### config.mk
export PLATFORM = asap7
export DESIGN_NAME = ppi_bus_master
export DESIGN_NICKNAME = d
export VERILOG_FILES = /design/src/rtl/ppi_pkg.sv /design/src/rtl/ppi_cw_encode.sv /design/src/rtl/ppi_bus_master.sv
export SDC_FILE = /design/constraint.sdc
export NUM_CORES = 1
export LEC_CHECK = 0
export ABC_AREA = 1
export BUFFER_PORTS_ARGS = -buffer_cell BUFx2_ASAP7_75t_R
export CAP_MARGIN = 25
export CORE_MARGIN = 1
export CORE_UTILIZATION = 56
export CORNER = BC
export DETAILED_ROUTE_END_ITERATION = 7
export PLACE_DENSITY = 0.81
export SYNTH_ARGS = -nofsm -noshare
export SYNTH_HDL_FRONTEND = slang
export SYNTH_HIERARCHICAL = 1
export SYNTH_MINIMUM_KEEP_SIZE = 0
export SYNTH_SLANG_ARGS = --single-unit
### constraint.sdc
# times in ps, capacitances in fF
create_clock -name clk -period 210 [get_ports clk]
set_input_delay 0 -clock clk [delete_from_list [all_inputs] [get_ports clk]]
set_output_delay 0 -clock clk [all_outputs]
set_load 0.5 [all_outputs]
### src/rtl/ppi_pkg.sv
// Shared definitions for the PPI bus master and its control-word encoder.
package ppi_pkg;

  localparam int unsigned CNT_W  = 4;
  localparam int unsigned DATA_W = 8;
  localparam int unsigned ADDR_W = 2;
  localparam int unsigned OP_W   = 2;

  localparam logic [OP_W-1:0] OP_MODE_SET   = 2'b00;
  localparam logic [OP_W-1:0] OP_BSR        = 2'b01;
  localparam logic [OP_W-1:0] OP_WRITE_PORT = 2'b10;
  localparam logic [OP_W-1:0] OP_READ_PORT  = 2'b11;

  localparam logic [ADDR_W-1:0] ADDR_PA   = 2'b00;
  localparam logic [ADDR_W-1:0] ADDR_PB   = 2'b01;
  localparam logic [ADDR_W-1:0] ADDR_PC   = 2'b10;
  localparam logic [ADDR_W-1:0] ADDR_CTRL = 2'b11;

  localparam int unsigned CW_MODE_FLAG = 7;
  localparam int unsigned CW_PA_IN     = 4;
  localparam int unsigned CW_PCU_IN    = 3;
  localparam int unsigned CW_PB_IN     = 1;
  localparam int unsigned CW_PCL_IN    = 0;

  // Shadow / MODE_SET operand layout: {pa_in, pcu_in, pb_in, pcl_in}
  localparam int unsigned SH_PA  = 3;
  localparam int unsigned SH_PCU = 2;
  localparam int unsigned SH_PB  = 1;
  localparam int unsigned SH_PCL = 0;

  typedef enum logic [2:0] {
    ST_IDLE   = 3'd0,
    ST_SETUP  = 3'd1,
    ST_STROBE = 3'd2,
    ST_HOLD   = 3'd3,
    ST_DONE   = 3'd4,
    ST_ERR    = 3'd5
  } ppi_state_e;

endpackage

### src/rtl/ppi_cw_encode.sv
// Combinational mapping of a command to the bus word and register address.
module ppi_cw_encode
  import ppi_pkg::*;
(
  input  logic [OP_W-1:0]   op_i,
  input  logic [ADDR_W-1:0] port_i,
  input  logic [DATA_W-1:0] data_i,
  output logic [DATA_W-1:0] cw_c,
  output logic [ADDR_W-1:0] addr_c
);

  // Group modes are fixed at 0; only the four direction bits are carried.
  always_comb begin
    cw_c   = '0;
    addr_c = ADDR_CTRL;
    unique case (op_i)
      OP_MODE_SET: begin
        cw_c[CW_MODE_FLAG] = 1'b1;
        cw_c[CW_PA_IN]     = data_i[SH_PA];
        cw_c[CW_PCU_IN]    = data_i[SH_PCU];
        cw_c[CW_PB_IN]     = data_i[SH_PB];
        cw_c[CW_PCL_IN]    = data_i[SH_PCL];
      end
      OP_BSR: begin
        cw_c[3:0] = data_i[3:0];
      end
      OP_WRITE_PORT: begin
        cw_c   = data_i;
        addr_c = port_i;
      end
      default: begin
        addr_c = port_i;
      end
    endcase
  end

endmodule

### src/rtl/ppi_bus_master.sv
// CPU-side PPI initiator: encodes commands and runs timed CS/strobe bus cycles.
module ppi_bus_master
  import ppi_pkg::*;
#(
  parameter int unsigned SETUP_CYC = 1,
  parameter int unsigned PULSE_CYC = 2,
  parameter int unsigned HOLD_CYC  = 1
) (
  input  logic              clk,
  input  logic              rst,
  input  logic              cmd_valid,
  output logic              cmd_ready,
  input  logic [OP_W-1:0]   cmd_op,
  input  logic [ADDR_W-1:0] cmd_port,
  input  logic [DATA_W-1:0] cmd_data,
  output logic              rsp_valid,
  output logic              rsp_err,
  output logic [DATA_W-1:0] rsp_data,
  output logic              ppi_cs_n,
  output logic              ppi_rd_n,
  output logic              ppi_wr_n,
  output logic [ADDR_W-1:0] ppi_a,
  output logic [DATA_W-1:0] ppi_d_out,
  output logic              ppi_d_oe,
  input  logic [DATA_W-1:0] ppi_d_in
);

  localparam logic [CNT_W-1:0] SETUP_LOAD = CNT_W'(SETUP_CYC - 1);
  localparam logic [CNT_W-1:0] PULSE_LOAD = CNT_W'(PULSE_CYC - 1);
  localparam logic [CNT_W-1:0] HOLD_LOAD  = CNT_W'(HOLD_CYC - 1);

  ppi_state_e        state_q, state_d;
  logic [CNT_W-1:0]  cnt_q, cnt_d;
  logic [OP_W-1:0]   op_q, op_d;
  logic [3:0]        mode_q, mode_d;
  logic [3:0]        shadow_q, shadow_d;
  logic [DATA_W-1:0] rd_data_q, rd_data_d;

  logic              cs_n_q, cs_n_d;
  logic              rd_n_q, rd_n_d;
  logic              wr_n_q, wr_n_d;
  logic [ADDR_W-1:0] a_q, a_d;
  logic [DATA_W-1:0] d_out_q, d_out_d;
  logic              d_oe_q, d_oe_d;
  logic              rsp_valid_q, rsp_valid_d;
  logic              rsp_err_q, rsp_err_d;
  logic [DATA_W-1:0] rsp_data_q, rsp_data_d;
  logic              cmd_ready_q, cmd_ready_d;

  logic [DATA_W-1:0] enc_cw_c;
  logic [ADDR_W-1:0] enc_addr_c;
  logic              reject_c;
  logic              bus_active_c;

  ppi_cw_encode u_encode (
    .op_i   (cmd_op),
    .port_i (cmd_port),
    .data_i (cmd_data),
    .cw_c   (enc_cw_c),
    .addr_c (enc_addr_c)
  );

  // Commands refused without a bus cycle: bad port, or write to an input port.
  always_comb begin
    reject_c = 1'b0;
    if ((cmd_op == OP_WRITE_PORT || cmd_op == OP_READ_PORT) && cmd_port == ADDR_CTRL) begin
      reject_c = 1'b1;
    end
    if (cmd_op == OP_WRITE_PORT && cmd_port == ADDR_PA && shadow_q[SH_PA]) begin
      reject_c = 1'b1;
    end
    if (cmd_op == OP_WRITE_PORT && cmd_port == ADDR_PB && shadow_q[SH_PB]) begin
      reject_c = 1'b1;
    end
  end

  // Next state, counter, captured command and registered bus outputs.
  always_comb begin
    state_d   = state_q;
    cnt_d     = cnt_q;
    op_d      = op_q;
    mode_d    = mode_q;
    shadow_d  = shadow_q;
    rd_data_d = rd_data_q;
    a_d       = a_q;
    d_out_d   = d_out_q;

    unique case (state_q)
      ST_IDLE: begin
        if (cmd_valid) begin
          if (reject_c) begin
            state_d = ST_ERR;
          end else begin
            state_d = ST_SETUP;
            cnt_d   = SETUP_LOAD;
            op_d    = cmd_op;
            mode_d  = cmd_data[3:0];
            a_d     = enc_addr_c;
            d_out_d = enc_cw_c;
          end
        end
      end
      ST_SETUP: begin
        if (cnt_q == '0) begin
          state_d = ST_STROBE;
          cnt_d   = PULSE_LOAD;
        end else begin
          cnt_d = cnt_q - CNT_W'(1);
        end
      end
      ST_STROBE: begin
        if (cnt_q == '0) begin
          if (op_q == OP_READ_PORT) begin
            rd_data_d = ppi_d_in;
          end
          state_d = ST_HOLD;
          cnt_d   = HOLD_LOAD;
        end else begin
          cnt_d = cnt_q - CNT_W'(1);
        end
      end
      ST_HOLD: begin
        if (cnt_q == '0) begin
          state_d = ST_DONE;
          cnt_d   = '0;
        end else begin
          cnt_d = cnt_q - CNT_W'(1);
        end
      end
      ST_DONE: begin
        if (op_q == OP_MODE_SET) begin
          shadow_d = mode_q;
        end
        state_d = ST_IDLE;
      end
      ST_ERR: begin
        state_d = ST_IDLE;
      end
      default: begin
        state_d = ST_IDLE;
        cnt_d   = '0;
      end
    endcase

    // Outputs follow the state being entered so they are valid right after the edge.
    bus_active_c = (state_d == ST_SETUP) || (state_d == ST_STROBE) || (state_d == ST_HOLD);
    cs_n_d       = !bus_active_c;
    rd_n_d       = !(state_d == ST_STROBE && op_d == OP_READ_PORT);
    wr_n_d       = !(state_d == ST_STROBE && op_d != OP_READ_PORT);
    d_oe_d       = bus_active_c && (op_d != OP_READ_PORT);
    rsp_valid_d  = (state_d == ST_DONE) || (state_d == ST_ERR);
    rsp_err_d    = (state_d == ST_ERR);
    rsp_data_d   = (state_d == ST_DONE && op_d == OP_READ_PORT) ? rd_data_d : '0;
    cmd_ready_d  = (state_d == ST_IDLE);
  end

  // State and output registers with synchronous reset.
  always_ff @(posedge clk) begin
    if (rst) begin
      state_q     <= ST_IDLE;
      cnt_q       <= '0;
      op_q        <= OP_MODE_SET;
      mode_q      <= '0;
      shadow_q    <= 4'b1111;
      rd_data_q   <= '0;
      cs_n_q      <= 1'b1;
      rd_n_q      <= 1'b1;
      wr_n_q      <= 1'b1;
      a_q         <= '0;
      d_out_q     <= '0;
      d_oe_q      <= 1'b0;
      rsp_valid_q <= 1'b0;
      rsp_err_q   <= 1'b0;
      rsp_data_q  <= '0;
      cmd_ready_q <= 1'b1;
    end else begin
      state_q     <= state_d;
      cnt_q       <= cnt_d;
      op_q        <= op_d;
      mode_q      <= mode_d;
      shadow_q    <= shadow_d;
      rd_data_q   <= rd_data_d;
      cs_n_q      <= cs_n_d;
      rd_n_q      <= rd_n_d;
      wr_n_q      <= wr_n_d;
      a_q         <= a_d;
      d_out_q     <= d_out_d;
      d_oe_q      <= d_oe_d;
      rsp_valid_q <= rsp_valid_d;
      rsp_err_q   <= rsp_err_d;
      rsp_data_q  <= rsp_data_d;
      cmd_ready_q <= cmd_ready_d;
    end
  end

  assign cmd_ready = cmd_ready_q;
  assign rsp_valid = rsp_valid_q;
  assign rsp_err   = rsp_err_q;
  assign rsp_data  = rsp_data_q;
  assign ppi_cs_n  = cs_n_q;
  assign ppi_rd_n  = rd_n_q;
  assign ppi_wr_n  = wr_n_q;
  assign ppi_a     = a_q;
  assign ppi_d_out = d_out_q;
  assign ppi_d_oe  = d_oe_q;

endmodule

==> results.json, run 1 <==
{
  "run_status": "finished, final reports clean",
  "cts_max_path_buffers": 2,
  "cts_repair_resize_count": 0,
  "fin_nets": 373,
  "num_rows": 27,
  "hold_violations": 0,
  "crit_family": "simple AND/OR/NAND/NOR gates",
  "cts_buffers": 5,
  "rsz0062_at_grt": "false",
  "vias_per_cell": 5.52,
  "fin_skew_ps": 4.03,
  "finalCritPeriodShare": 0.942,
  "track_usage": 0.0780,
  "vias": 2234,
  "fin_area_sq_um": 41.2,
  "synth_comb_area_leader": "simple AND/OR/NAND/NOR gates",
  "grt_pass1_vias": 2207,
  "start_kind": "register",
  "synth_compound_area_frac": 0.173,
  "synth_common_cells": "INVx1 (48), DFFHQNx1 (45), NOR2x1 (33)",
  "ioPinCount": 48,
  "fmax_ghz": 5.06,
  "synthArstFlopShare": 0,
  "fillers": 299,
  "end_kind": "register",
  "yosys.area_share.adder": 0,
  "drive_above_1_share": 0.419,
  "routedWlPerCell_um": 1.31,
  "hpwl_um": 399,
  "die_h_um": 9.59,
  "port_buffers": 47,
  "start_util": 0.586,
  "totalWireLength_um": 529,
  "m2_length_um": 198,
  "max_stage_delay_ps": 57,
  "drv_slew": 0,
  "min_path_type": "in2reg",
  "yosys.area_share.simple": 0.315,
  "leakage_uw": 0.0243,
  "synth_area_per_cell_sq_um": 0.128,
  "synth_largest_area_cell": "DFFHQNx1",
  "cts.htree.levels": 2,
  "diodes": 0,
  "wl_m4_um": 47,
  "cts_setup_buffers": 0,
  "cts_tree": "built",
  "worstPathRequired_ps": 240,
  "wl_m3_um": 260,
  "maxSlewHeadroom": 0.769,
  "fp.dieArea_sq_um": 92.0,
  "cts_root_buf": "BUFx2",
  "syn_area_sq_um": 32.3,
  "grt_pass1_wl_um": 910,
  "yosysMostFrequentCell": "INVx1",
  "fin_crit_ps": 198,
  "die_w_um": 9.59,
  "cts-hold-fix-buffers": 41,
  "antenna_left": 0,
  "syn2layout_area_growth_pct": 27.6,
  "powerDensity_mw_per_mm2": 21300,
  "grt_overflow": 0,
  "cp.arrival_ps": 227,
  "cap_violations": 0,
  "synth_top_area_frac": 0.406,
  "yosys_warnings": 33,
  "final_util": 0.748,
  "synth-seq-cells": 45,
  "gp_congestion": 0.516,
  "setup_violations": 0,
  "ir_drop_uv": 5560,
  "worstPathCellList": "NAND2x2, NOR2x2, AND2x2, AOI21x1, OAI21x1, BUFx3, NOR3x1",
  "drt_iter0_markers": 37,
  "critical_path.max_fanout": 6,
  "synthFlopType": "DFFHQNx1",
  "crit_slowest_cell": "DFFHQNx1",
  "syn_nets": 276,
  "syn_inst": 253,
  "power_uw": 879,
  "fin_ws_ps": 12.3,
  "worst_pin_slew_ps": 73.8,
  "drc": 0,
  "critPathKind": "reg2reg",
  "ys_seq_area_frac": 0.406,
  "place_area_sq_um": 37.5,
  "dr.pass1.iters": 3,
  "core_sq_um": 55.1,
  "cts_sinks": 45,
  "path_clk_slew_ps": 31,
  "yosys.cell_types.count": 28,
  "crit_buf_inv": 1,
  "clk_latency_ps": 41,
  "pre_cts_ws_ps": 16.9,
  "synth_area_leaders": "DFFHQNx1 (41%), NOR2x1 (8.9%), AOI21x1 (6.5%), INVx1 (6.5%), NAND2x1 (6.0%)",
  "grt_start_max_net_pins": 25,
  "synthXorXnorAreaFrac": 0.0104,
  "tns_ps": 0
}
==> final timing paths <==
path	endpoint	cells after the start	slack, ps	start
max	rsp_data[6]	7	12	state_q[1]
min reg2reg	shadow_q[1]	2	48	mode_q[1]
max reg2reg	rsp_data[6]	7	12	state_q[1]
min	ppi_d_out[4]	5	0.8	cmd_data[4]
==> flip-flops by register name (all words and copies together), names as in the netlist, 2 cells and up <==
register,count
rsp_data,8
state_q,2
shadow_q,2
op_q,2
mode_q,2
ppi_a,2
rd_data_q,8
cnt_q,4
ppi_d_out,8
==> final cells by class <==
type                            count  area, sq um  area share
Clock buffer                        6        0.598      0.0145
Clock inverter                      2        0.146     0.00354
Sequential cell                    45         13.1       0.318
Inverter                           55         2.55      0.0619
Tap cell                           54         1.57      0.0382
Timing Repair Buffer               96         7.12       0.173
Multi-Input combinational cell    147         16.1       0.391
==> report_power, final <==
group / internal [uW] / switching [uW] / total [uW]
Clock: 70.4 / 109 / 180
Sequential: 383 / 28.1 / 411
Combinational: 129 / 160 / 289
Total: 582 / 297 / 879
==> layer usage <==
metal	global-route usage	up-vias	part of all wire
M6	0	0	0
M4	0.0324	27	0.089
M1	-	979	-
M2	0.163	1134	0.37
M7	0	-	0
M5	0.0253	0	0.042
M3	0.159	94	0.49
==> worst reg2reg max path, stage delays in order (launching register included) <==
cell,delay (ps)
DFFHQNx1,57
NAND2x2,20
NOR2x2,18
AND2x2,21
AOI21x1,12
OAI21x1,24
BUFx3,25
NOR3x1,11
==> metrics by stage <==
step / hold slack, ps / instances
floorplan: 11.1 / 253
global placement: 24.1 / 356
detailed placement: 24.1 / 356
CTS: 0.347 / 405
global route: 0.0209 / 405
finish: 0.821 / 405
==> logic make-up (layout without fill, tap and decap cells) <==
| kind of cell | after synthesis | after routing |
|---|---|---|
| buf+inv | 61 | 159 |
| flops | 45 | 45 |
| simple gates | 96 | 96 |
| compound gates | 49 | 49 |
| xor+xnor | 2 | 2 |
==> cell usage in the layout, fill, tap and decap left out <==
cell type / instances
BUFx2: 93
INVx1: 48
DFFHQNx1: 45
NOR2x1: 33
NAND2x1: 22
AOI21x1: 18
OA211x2: 12
OAI21x1: 10
NOR3x1: 9
BUFx3: 8
AND2x2: 6
INVx2: 5
NAND2x2: 5
NOR2x2: 5
AND3x1: 5
NAND3x1: 4
AO21x1: 4
OA21x2: 4
INVx3: 3
AND4x1: 2
OR4x1: 2
OR2x4: 2
INVx4: 1
AND3x4: 1
XOR2x2: 1
AOI211x1: 1
BUFx12: 1
XNOR2x1: 1
Power figures use the tool's default switching activity.
==> inputs of run 2 (changes only) <==
--- a/config.mk
+++ b/config.mk
@@ -8,6 +8,7 @@
 export ABC_AREA = 1
 export BUFFER_PORTS_ARGS = -buffer_cell BUFx2_ASAP7_75t_R
 export CAP_MARGIN = 25
+export CORE_ASPECT_RATIO = 2
 export CORE_MARGIN = 1
 export CORE_UTILIZATION = 56
 export CORNER = BC
==> run 2 against run 1 <==
Effect of this change: clock skew fell by 0.67 ps; first-iteration DRC count fell by 70%; hold slack barely moved; critical endpoint is now rsp_data[2]; non-clock buffer count fell by 8; combinational power fell by 2%; highest routed layer unchanged.
==> results.json, run 2 (synthesis gave the netlist of run 1 again) <==
{
  "powerDensity_mw_per_mm2": 20500,
  "min_path_type": "in2reg",
  "regArea_sq_um": 13.1,
  "grt_pass1_vias": 2302,
  "syn2layout_area_growth_pct": 27.4,
  "reg2reg_slack_ps": 10,
  "critical_path.max_fanout": 6,
  "fin_area_sq_um": 41.1,
  "ioPinCount": 48,
  "hpwl_um": 430,
  "core_sq_um": 55.7,
  "grt_overflow": 0,
  "fmax_ghz": 4.99,
  "maxSlewHeadroom": 0.768,
  "fillers": 285,
  "multi_input_comb_area_sq_um": 16.1,
  "min_from": "cmd_port[1]",
  "start_kind": "register",
  "tns_ps": 0,
  "vias": 2197,
  "start_util": 0.580,
  "num_rows": 39,
  "drive_above_1_share": 0.408,
  "fin_nets": 365,
  "worstPathCellList": "NAND2x2, NOR2x2, AND2x2, AOI21x1, OAI21x1, BUFx3, NOR3x1",
  "run_status": "finished, final reports clean",
  "place_area_sq_um": 38.0,
  "grt_pass1_wl_um": 933,
  "hold_depth": 5,
  "grt_start_max_net_pins": 25,
  "vias_per_cell": 5.22,
  "reg2reg_depth": 7,
  "cts_tree": "built",
  "port_buffers": 47,
  "routedWlPerCell_um": 1.29,
  "dr.pass1.iters": 4,
  "layout_commonest_cell": "BUFx2",
  "drt_iter0_markers": 11,
  "rsz0062_at_grt": "false",
  "cts_max_path_buffers": 2,
  "finalCritPeriodShare": 0.955,
  "gp_congestion": 0.549,
  "cap_violations": 0,
  "fp.dieArea_sq_um": 93.9,
  "reg2reg_to": "rsp_data[2]",
  "cts_sinks": 45,
  "path_clk_slew_ps": 26,
  "final_cell_mix": "BUFx2 (90), INVx1 (48), DFFHQNx1 (44)",
  "worstPathRequired_ps": 239,
  "ir_drop_uv": 11000,
  "fin_cells": 421,
  "cts_root_buf": "BUFx2",
  "drc": 0,
  "cp.arrival_ps": 229,
  "leakage_uw": 0.0236,
  "setup_violations": 0,
  "antenna_left": 0,
  "dp_cells": 378,
  "drv_slew": 0,
  "max_stage_delay_ps": 58,
  "timing.rr.start": "rsp_valid",
  "fin_skew_ps": 3.36,
  "cts_buffers": 5,
  "totalWireLength_um": 544,
  "hold-path-endpoint": "rsp_err",
  "clk_latency_ps": 40,
  "track_usage": 0.0783,
  "end_kind": "register",
  "worst_pin_slew_ps": 74.1,
  "diodes": 0,
  "fin_crit_ps": 200,
  "critPathKind": "reg2reg",
  "die_h_um": 12.7,
  "crit_slowest_cell": "DFFHQNx1",
  "power_uw": 843,
  "holdWs_ps": 0.798,
  "hold_violations": 0,
  "die_w_um": 7.37,
  "cts.htree.levels": 2
}
[run 2: cell count changes in the layout (fill, tap and decap cells not counted)]
cell / change
BUFx3: -2
BUFx12: -1
DFFHQNx2: +1
DFFHQNx1: -1
INVx3: -2
BUFx2: -3
[run 2: cell type report]
type                    count  share of cell area
clock buffers               8              0.0142
inverters                  55              0.0620
multi-input cells         147               0.391
flip-flops and latches     45               0.319
well taps                  78              0.0553
repair buffers             88               0.158
[run 2: critical path, delay by kind of cell, from the launching register on]
kind | cells | cell delay (ps)
buffers and inverters | 1 | 27
flip-flops | 1 | 58
AO/OA/AOI/OAI | 2 | 34
AND/OR/NAND/NOR | 4 | 68
[run 2: per-stage QoR]
stage | utilization | setup WS (ps)
3_3_place_gp | 0.682 | 15.9
6_report | 0.738 | 9.55
2_1_floorplan | - | 18.9
5_1_grt | 0.738 | 0.102
4_1_cts | 0.737 | 8.67
3_5_place_dp | 0.682 | 12.6
[run 2: power by group]
group          switching [uW]  internal (uW)  total, uW
logic                     159            125        284
clock network            96.3           50.4        147
registers                29.6            383        412
total                     285            558        843
[run 2: what timing repair did]
action,4_1_cts,5_1_grt
setup endpoints to repair,0,3
hold buffers,34,1
setup buffers,0,0
resized for setup,0,1
hold endpoints to repair,35,1
[run 2: worst max path at each step]
| stage | startpoint | slack (ps) | endpoint | cells past startpoint |
|---|---|---|---|---|
| 2_1_floorplan | state_q[1] | 19 | ppi_rd_n | 8 |
| 3_3_place_gp | state_q[1] | 16 | rsp_data[2] | 7 |
| 3_5_place_dp | state_q[1] | 13 | rsp_data[2] | 7 |
| 4_1_cts | state_q[1] | 9 | rsp_data[2] | 7 |
| 5_1_grt | rsp_valid | 0.1 | rsp_data[4] | 7 |
| 6_report | rsp_valid | 10 | rsp_data[2] | 7 |
[run 2: routing by layer]
layer,wire (um),part of all wire,up-vias,global-route usage
M1,-,-,963,-
M3,314,0.58,89,0.184
M5,25,0.046,0,0.0342
M4,47,0.086,33,0.0362
M7,0,0,-,0
M2,157,0.29,1112,0.120
M6,0,0,0,0
